<file path="src/rtl/fletcher_mod_add.sv">
`default_nettype none
// ============================================================================
// Module      : fletcher_mod_add
// Description : Single-cycle combinational adder modulo (2^W - 1).
//               The operands are expected in [0, 2^W - 2]. The result is
//               kept in that range, so all-ones never appears on o_sum.
// Ports       : i_x, i_y  - operands, W bits each
//               o_sum     - (i_x + i_y) mod (2^W - 1)
// Revision    : 1.0 - initial release
// ============================================================================
module fletcher_mod_add #(
    parameter int W = 16
) (
    input  logic [W-1:0] i_x,
    input  logic [W-1:0] i_y,
    output logic [W-1:0] o_sum
);

    localparam logic [W:0] C_MOD = {1'b0, {W{1'b1}}};

    logic [W:0] w_sum;

    assign w_sum = {1'b0, i_x} + {1'b0, i_y};

    // A sum at or above the modulus is always below 2^(W+1) - 1. Subtracting
    // the modulus therefore fits in W bits, and the truncated difference is exact.
    always_comb begin
        o_sum = w_sum[W-1:0];
        if (w_sum >= C_MOD) begin
            o_sum = w_sum[W-1:0] - {W{1'b1}};
        end
    end

endmodule
`default_nettype wire

</file>
<file path="config.mk">
export PLATFORM = ihp-sg13g2
export DESIGN_NAME = fletcher_mod_add
export DESIGN_NICKNAME = d
export VERILOG_FILES = /design/src/rtl/fletcher_mod_add.sv
export SDC_FILE = /design/constraint.sdc
export NUM_CORES = 1
export LEC_CHECK = 0
export CAP_MARGIN = 10
export CELL_PAD_IN_SITES_DETAIL_PLACEMENT = 1
export CELL_PAD_IN_SITES_GLOBAL_PLACEMENT = 1
export CORE_UTILIZATION = 45
export DETAILED_ROUTE_END_ITERATION = 12
export DONT_BUFFER_PORTS = 1
export PLACE_DENSITY = 0.8
export REMOVE_ABC_BUFFERS = 1
export SLEW_MARGIN = 0
export SYNTH_ARGS = -nofsm -noshare
export SYNTH_HDL_FRONTEND = slang
export SYNTH_SLANG_ARGS = --single-unit
</file>
<file path="constraint.sdc">
create_clock -name vclk -period 2.6
set_clock_uncertainty 0.1 [all_clocks]
set_input_delay 0.52 -clock vclk [all_inputs]
set_output_delay 0.52 -clock vclk [all_outputs]
set_load 0.02 [all_outputs]
</file>
* Word level (Yosys, flattened, before mapping)
Cells that the tools add are included.
** Word-level totals
- Bits in registers :: 0
- Input port bits :: 32
- Output and inout port bits :: 16
- Word-level logic and storage cells :: 4
** Cells by class
- $add $sub $neg :: 2
- $lt $le $gt $ge :: 1
- Multiplexer cells :: 1
** Operators by type and width (number)
- 16-bit by 16-bit adder with 17-bit output :: 1
- 17-bit by 16-bit >= comparator with 1-bit output (second input constant) :: 1
- 16-bit two-way mux :: 1
- 16-bit subtractor (second input constant) :: 1

* Longest topological paths before layout
Gate-level depths: netlist of run 1.
- Depth after elaboration :: 3
- Depth in mapped cells :: 13
- Mapped depth without buffers :: 11

* Worst setup path after synthesis of run 1
OpenSTA, ideal clock, no wires.
- Kind :: input port to output port
- Start point :: input i_y[0]
- End point :: output o_sum[11]
- Arrival :: 2.266 ns
- Required time :: 1.980 ns
- Slack :: -0.286 ns
- Stages on the path :: 12
- Buffers on the path :: 1
- Cell sequence :: a21o_1 a221oi_1 o21ai_1 nor3_2 or3_1 a221oi_1 a221oi_1 or2_1 buf_8 nor4_1 nor4_2 xnor2_1
** Between the ends
- Word-level cells in the longest chain between the ends :: 3
- Elaborated cells between the ends (all ways) :: 4
- Those cells by class :: 2 x add/sub; 1 x order compare; 1 x mux
** Ends and longest elaborated chain
- start, declared :: line 15 : input logic [W-1:0] i_y,
- 16-bit by 16-bit adder with 17-bit output * :: line 23 : assign w_sum = {1'b0, i_x} + {1'b0, i_y};
- 16-bit subtractor / 17-bit by 16-bit >= comparator with 1-bit output (equally long branches) :: line 30, 29
- 16-bit two-way mux * :: line 29 : if (w_sum >= C_MOD) begin
- end, declared :: line 16 : output logic [W-1:0] o_sum
Mark *: on every way between the ends. The rest lies on a longest branch, timed or not.

* Worst setup path after layout of run 1
- Start point :: input i_y[0]
- End point :: output o_sum[10]
Same word-level chain as after synthesis.

==> flow_summary.yaml, run 1 <==
die:
  start_util: 0.479
  die_area_mm2: 0.0114
  fp.coreArea_mm2: 0.00483
  die_w_um: 107
  die_y_um: 107
  nWellTaps: 0
  rows: 18
  pin_count: 48
routing:
  dr.pass1.iters: 4
  dr_wl_metal4_um: 1160
  vias: 2167
  via_per_inst: 6.86
  wl_um: 9390
  drtIter0Drc: 192
  wl_metal3_um: 3350
  wire_per_inst_um: 29.7
  metal2_length_um: 4880
  antenna_left: 0
  drc: 0
global_route:
  grt_pass1_vias: 1977
  grt_pass1_wl_um: 13000
  antenna_found_initial: 0
  gr-total-overflow: 0
  grt_max_degree: 10
  grt.total_usage: 0.0995
setup_path:
  cp_max_fo: 5
  worst_setup_path_end_kind: "output port"
  start_kind: "input pin"
  crit_path_end: "o_sum[10]"
  critPathRequiredTime_ns: 1.98
  critPathLaunch: "i_y[0]"
  worstPathArrival_ns: 2.49
  worstSetupPathType: "input pin to output port"
cells_and_area:
  diodes: 0
  fin_nets: 350
  final_util: 0.658
  regArea_um2: 0
  layout-drive-gt1-share: 0.158
  design.seq.count: 0
  postLayoutCellArea_mm2: 0.00318
  nClkBuffers: 0
  syn2layout_area_growth_pct: 37.2
run:
  maxCapViolations: 0
power_and_ir_drop:
  intPower_mw: 0.148
  power_frac_comb: 1.000
  power.density_mw_per_mm2: 104
  power.group.top: "combinational cells"
  p_switching_mw: 0.182
  p_comb_mw: 0.329
  vdd_ir_drop_max_v: 0.000706
  power_mw: 0.329
  power.leakage_nw: 76.6
  seqPwrFrac: 0
  netSwitchingFraction: 0.552
  pg_seq_mw: 0
outcome:
  outcome: "finished, violations left"
  violations: "setup timing"
logic_synthesis:
  yosysUniqueCellTypes: 27
  netlist_area_mm2: 0.00232
  postSynthCellCount: 221
  yosysTopAreaCellShare: 0.119
  seq_area_frac_synth: 0
  synthTopCellsByArea: "xnor2_1, xor2_1, a221oi_1"
  syn_avg_cell_area_um2: 10.5
  yosys_warnings: 0
  synth_area_leader_cell: "xnor2_1"
sta:
  fin_crit_sh: 1.20
  rsz0062_at_grt: "true"
  worst_slack_ns: -0.513
  worst_pin_slew_ns: 0.203
  hold_ws_ns: 1.17
  final_max_slew_viol_count: 0
  max_slew_margin: 0.919
  setup_violations: 16
  drv_fanout: 0
  fin_crit_ns: 3.11
  hold_viol: 0
  fmax_ghz: 0.321
place:
  placed_area_mm2: 0.00283
  hpwl_um: 5860
  gp_congestion: 0.509
  io_buffers: 0
min_path:
  hp-start: "i_y[14]"
  hold_path_class: "input pin to output port"
==> cells in the mapped netlist, drive strengths merged <==
cell type and n:
a21oi 14, a221oi 12, nand3b 1, nor4 11, nand3 7, or2 10
and3 6, and2 7, nor3 12, a21o 7, nor2 21, a22oi 6
or3 3, xor2 17, inv 14, buf 5, nor2b 1, nand2b 6
mux2 3, xnor2 19, o21ai 17, nand2 22
==> area by class of cell <==
type	count	area [um^2]
timing repair buffer	100	831
inverter	14	76.2
multi-input combinational	202	2270
fill	401	1650
==> critical path: stages <==
cell,delay [ns]
a21o_1,0.11
a221oi_1,0.17
o21ai_1,0.12
buf_1,0.10
buf_1,0.07
a221oi_1,0.18
nor3_2,0.10
a221oi_1,0.15
a221oi_1,0.17
or2_2,0.21
buf_2,0.11
nor3_2,0.10
buf_1,0.12
xnor2_1,0.12
buf_2,0.13
==> power groups by stage <==
stage / registers (mW) / clock network, mW / logic (mW)
CTS: 0 / 0 / 0.286
floorplan: 0 / 0 / 0.170
detailed placement: 0 / 0 / 0.269
global placement: 0 / 0 / 0.260
global route: 0 / 0 / 0.355
==> routing by layer <==
metal,vias to the layer above,global-route usage,share of wire
Metal1,981,-,-
Metal2,1017,0.285,0.52
Metal3,169,0.123,0.36
Metal4,0,0.0112,0.12
Metal5,-,0,0
==> layout by cell type (no fill, tap or decap), types with 7 or more instances in the layout <==
| cell type | n |
|---|---|
| a21o_1 | 7 |
| a21oi_1 | 12 |
| a221oi_1 | 12 |
| buf_1 | 72 |
| buf_2 | 23 |
| inv_1 | 14 |
| nand2_1 | 19 |
| nand3_1 | 7 |
| nor2_1 | 18 |
| o21ai_1 | 17 |
| or2_1 | 9 |
| xnor2_1 | 19 |
| xor2_1 | 17 |
==> worst min path at each step <==
| stage | endpoint | slack, ns | cells past startpoint |
|---|---|---|---|
| floorplan | o_sum[2] | 1.14 | 2 |
| global placement | o_sum[15] | 1.16 | 3 |
| detailed placement | o_sum[15] | 1.17 | 3 |
| CTS | o_sum[15] | 1.17 | 3 |
| global route | o_sum[15] | 1.19 | 3 |
| finish | o_sum[15] | 1.17 | 3 |
==> stage by stage <==
stage | worst slack (ns) | setup TNS, ns | cells
floorplan | -0.295 | -2.60 | 216
global placement | -0.342 | -4.02 | 290
detailed placement | -0.443 | -5.50 | 290
CTS | -0.271 | -3.33 | 302
global route | -0.598 | -7.75 | 316
finish | -0.513 | -6.40 | 316
==> cell families (layout without fill, tap and decap cells) <==
group           Yosys count  count (layout)  synth area share
xor+xnor                 36              36             0.226
buf+inv                  19             114            0.0572
mux                       3               3            0.0235
compound gates           56              56             0.265
simple gates            107             107             0.428
==> what timing repair did <==
item,4_1_cts,5_1_grt
setup buffers,14,14
pin swaps,28,19
gates resized for setup,16,10
endpoints found under the setup margin,16,16
hold buffers,0,0
(Power assumes the default switching activity.)
==> run 2: changes to the inputs <==
Settings changed: GPL_ROUTABILITY_DRIVEN set to 0.
Clock period 2.6 ns to 2.5 ns, I/O delays scaled along.
==> run 2 against run 1 <==
The flow still finishes with violations (setup timing). Worst hold slack got worse by 0.032 ns. Via count rose by 0.60%. Die area did not move. Critical endpoint unchanged.
==> flow_summary.yaml, run 2 (synthesized netlist as in run 1, its figures left out) <==
place:
  io_buffers: 0
  hpwl_um: 6050
  placed_area_mm2: 0.00285
power_and_ir_drop:
  intPower_mw: 0.139
  power.group.top: "combinational cells"
  power_frac_comb: 1.000
  vdd_ir_drop_max_v: 0.000674
  pg_seq_mw: 0
  p_switching_mw: 0.187
  netSwitchingFraction: 0.572
  power_mw: 0.326
  seqPwrFrac: 0
  power.density_mw_per_mm2: 106
  p_comb_mw: 0.326
  power.leakage_nw: 82.3
global_route:
  grt_pass1_vias: 1846
  gr-total-overflow: 0
  grt.total_usage: 0.0928
  grt_pass1_wl_um: 12100
  grt_max_degree: 10
  antenna_found_initial: 0
routing:
  antenna_left: 0
  wl_metal3_um: 3490
  metal2_length_um: 4720
  drtIter0Drc: 233
  wire_per_inst_um: 30.4
  drc: 0
  dr.pass1.iters: 4
  via_per_inst: 7.03
  vias: 2180
  wl_um: 9410
  dr_wl_metal4_um: 1210
sta:
  rsz0062_at_grt: "true"
  drv_fanout: 0
  max_slew_margin: 0.907
  hold_ws_ns: 1.14
  fin_crit_sh: 1.21
  final_max_slew_viol_count: 0
  hold_viol: 0
  worst_slack_ns: -0.535
  setup_violations: 16
  fmax_ghz: 0.329
  worst_pin_slew_ns: 0.233
  fin_crit_ns: 3.04
die:
  pin_count: 48
  rows: 18
  fp.coreArea_mm2: 0.00483
  die_y_um: 107
  nWellTaps: 0
  start_util: 0.479
  die_area_mm2: 0.0114
  die_w_um: 107
cells_and_area:
  nClkBuffers: 0
  layout.cells.most_common_list: "buf_1, buf_2, nand2_1"
  layout-drive-gt1-share: 0.148
  layout_commonest_cell: "buf_1"
  final_util: 0.637
  regArea_um2: 0
  postLayoutCellArea_mm2: 0.00308
  fin_nets: 344
  design.seq.count: 0
  diodes: 0
  syn2layout_area_growth_pct: 33.0
setup_path:
  crit_slowest_cell: "a221oi_1"
  worstSetupPathType: "input pin to output port"
  critPathRequiredTime_ns: 1.90
  cpMostUsedCell: "a221oi_1"
  worst_setup_path_end_kind: "output port"
  max_stage_delay_ns: 0.22
  cp_max_fo: 7
  start_kind: "input pin"
  crit_chain: "a21o_1 > a221oi_1 > o21ai_1 > buf_1 > a221oi_1 > a221oi_1 > a221oi_1 > a221oi_1 > or2_2 > buf_1 > nor3_2 > buf_1 > xnor2_1 > buf_2"
  worstPathArrival_ns: 2.44
outcome:
  violations: "setup timing"
  outcome: "finished, violations left"
min_path:
  hold_path_class: "input pin to output port"
run:
  maxCapViolations: 0
==> run 2: stage by stage <==
step	TNS, ns	setup slack [ns]	cells
after global placement	-4.79	-0.384	292
after CTS	-4.63	-0.360	301
after global routing	-8.99	-0.657	310
after floorplan	-3.56	-0.355	216
after detailed placement	-6.92	-0.548	292
final	-7.20	-0.535	310
==> run 2: worst paths after layout <==
kind	from	endpoint	slack [ns]	depth (start not counted)
min	i_y[14]	o_sum[15]	1.14	3
max	i_y[0]	o_sum[10]	-0.54	14
==> run 2: what timing repair did <==
action | 4_1_cts | 5_1_grt
resized for setup | 18 | 4
hold buffers | 0 | 0
pin swaps | 23 | 11
cloned | 0 | 0
endpoints found under the hold margin | 0 | 0
setup buffers | 11 | 11
setup endpoints to repair | 16 | 16
==> run 2: critical path: cells and delay by family <==
family	cells	cell delay, ns
AOI/OAI and AO/OA	7	1.05
and+or+nand+nor	2	0.32
xor gates and xnor gates	1	0.10
buffers and inverters	4	0.44
==> run 2: power by group through the flow <==
stage               Sequential, mW  Combinational (mW)  Clock (mW)
global route                     0               0.351           0
CTS                              0               0.297           0
detailed placement               0               0.283           0
global placement                 0               0.271           0
floorplan                        0               0.177           0
==> run 2: per-layer routing <==
metal   up-vias  track usage  part of all wire
Metal5        -            0                 0
Metal3      179        0.113              0.37
Metal4        0      0.00259              0.13
Metal2     1038        0.276              0.50
Metal1      963            -                 -
==> run 2: layout make-up <==
cell class | instances | area (um^2)
multi-input combinational | 202 | 2270
fill | 403 | 1750
timing repair buffer | 94 | 733
inverter | 14 | 76.2
==> run 3: changes to the inputs <==
Settings changed: ABC_AREA set to 1, CORE_UTILIZATION 45 to 42.
==> run 3 against run 2 <==
The run still ends with setup timing unresolved. Worst hold slack improved by 0.078 ns. Maximum frequency fell by 8.3%. Count of clock-buffer cells in the layout unchanged. Largest cell class unchanged.
==> flow_summary.yaml, run 3 <==
global_route:
  grt.total_usage: 0.0931
  grt_pass1_wl_um: 9930
  grt_max_degree: 9
  grt_pass1_vias: 1418
  gr-total-overflow: 0
  antenna_found_initial: 0
logic_synthesis:
  synthTopCellsByArea: "nand2_1, xnor2_1, xor2_1"
  yosysMostFrequentCell: "nand2_1"
  syn_avg_cell_area_um2: 9.06
  yosysUniqueCellTypes: 19
  synthTopCellsByCount: "nand2_1, inv_1, nand3_1"
  yosys_warnings: 0
  yosysTopAreaCellShare: 0.273
  seq_area_frac_synth: 0
  synth_area_leader_cell: "nand2_1"
  netlist_area_mm2: 0.00165
  postSynthCellCount: 182
sta:
  rsz0062_at_grt: "true"
  max_slew_margin: 0.932
  fin_tns_setup_ns: -12.15
  final_max_slew_viol_count: 0
  hold_ws_ns: 1.21
  fin_crit_ns: 3.31
  drv_fanout: 0
  hold_viol: 0
  fmax_ghz: 0.302
  fin_crit_sh: 1.32
  worst_slack_ns: -0.810
  worst_pin_slew_ns: 0.171
  setup_violations: 16
power_and_ir_drop:
  power.group.top: "combinational cells"
  power_mw: 0.310
  power.density_mw_per_mm2: 125
  seqPwrFrac: 0
  power.leakage_nw: 56.2
  netSwitchingFraction: 0.597
  pg_seq_mw: 0
  power_frac_comb: 1.000
  p_switching_mw: 0.185
  intPower_mw: 0.125
  p_comb_mw: 0.310
  vdd_ir_drop_max_v: 0.00112
die:
  pin_count: 48
  die_y_um: 97.7
  fp.coreArea_mm2: 0.00377
  nWellTaps: 0
  die_area_mm2: 0.00954
  rows: 16
  die_w_um: 97.7
  start_util: 0.437
setup_path:
  crit_slowest_cell: "xnor2_1"
  critPathTopFamily: "simple AND/OR/NAND/NOR gates"
  critPathRequiredTime_ns: 1.90
  worstSetupPathType: "input pin to output port"
  cp_max_fo: 8
  cp.buffers_inverters: 2
  start_kind: "input pin"
  max_stage_delay_ns: 0.16
  crit_chain: "xor2_1 > nand3_1 > nand2_2 > nand2_2 > nand3_1 > nand3_1 > nand2_2 > nand2_2 > nand3_1 > nand3_1 > nand2_2 > nand2_1 > xnor2_1 > nand2_2 > nor2_2 > nand2_2 > nor2_2 > nand2_2 > nand2_2 > buf_1 > nand3_1 > nor2b_2 > buf_8"
  worst_setup_path_end_kind: "output port"
  worstPathArrival_ns: 2.71
  cpMostUsedCell: "nand2_2"
cells_and_area:
  regArea_um2: 0
  syn2layout_area_growth_pct: 51.2
  layout-drive-gt1-share: 0.276
  final.fill_count: 332
  layout.cells.most_common_list: "buf_1, nand2_1, nand2_2"
  nClkBuffers: 0
  diodes: 0
  design.seq.count: 0
  multi_input_area_mm2: 0.00161
  fin_nets: 306
  layout_commonest_cell: "buf_1"
routing:
  antenna_left: 0
  wire_per_inst_um: 30.2
  dr.pass1.iters: 4
  drtIter0Drc: 112
  dr_wl_metal4_um: 1170
  metal2_length_um: 4300
  drc: 0
  via_per_inst: 6.27
  vias: 1706
  wl_metal3_um: 2760
  wl_um: 8220
place:
  io_buffers: 0
  hpwl_um: 4340
  pre_cts_ws_ns: -0.643
outcome:
  outcome: "finished, violations left"
  violations: "setup timing"
run:
  maxCapViolations: 0
clocking:
  postCtsHoldBufs: 0
min_path:
  hold_path_class: "input pin to output port"
run 3: changes by cell type after synthesis, moves of 7 or more:
cell      previous run  this run
a21o_1               7         0
a221oi_1            12         0
and2_1               7         0
inv_1               14        21
nand2_1             22        62
nand2_2              0        12
nand3_1              7        14
nor2_1              21         8
nor2_2               0        10
nor3_1               9         0
nor4_1               9         0
o21ai_1             17         2
xnor2_1             19        12
run 3: final cells by class:
type | instances | area share
timing repair buffer | 91 | 0.301
multi-input combinational | 159 | 0.648
inverter | 22 | 0.0517
run 3: power by group through the flow:
stage	Clock [mW]	Sequential, mW	Combinational (mW)
after floorplan	0	0	0.144
after global placement	0	0	0.219
after detailed placement	0	0	0.235
after CTS	0	0	0.253
after global routing	0	0	0.334
run 3: logic make-up (layout without fill, tap and decap cells):
kind of cell           Yosys count  in the layout  share of synthesized area
buffers and inverters           23            113                     0.0902
AO/OA/AOI/OAI                   10             10                     0.0583
XOR/XNOR                        23             23                      0.202
AND/OR/NAND/NOR                126            126                      0.649
run 3: metrics by stage:
step / utilization / cell area (um^2) / std cells
final: 0.661 / 2490 / 272
after global routing: 0.661 / 2490 / 272
after CTS: 0.617 / 2330 / 263
after detailed placement: 0.553 / 2090 / 241
after global placement: 0.553 / 2090 / 241
after floorplan: - / 1630 / 181
run 3: per-layer routing:
metal   up-vias  share of wire  track usage
Metal1      743              -            -
Metal2      823           0.52        0.280
Metal3      140           0.34        0.110
Metal4        0           0.14      0.00733
Metal5        -              0            0
run 3: final timing paths:
kind | end | slack (ns) | depth (start not counted) | startpoint
min | o_sum[1] | 1.21 | 4 | i_x[0]
max | o_sum[6] | -0.81 | 23 | i_y[2]
run 3: worst min-delay path: stages:
cell	delay (ns)
nand2_2	0.04
buf_1	0.10
nand3_1	0.08
nand2_2	0.10
run 3: what timing repair did:
| action | 4_1_cts | 5_1_grt |
|---|---|---|
| pin swaps | 13 | 16 |
| setup buffers | 23 | 13 |
| setup endpoints to repair | 16 | 16 |
| endpoints found under the hold margin | 0 | 0 |
| resized for setup | 20 | 19 |
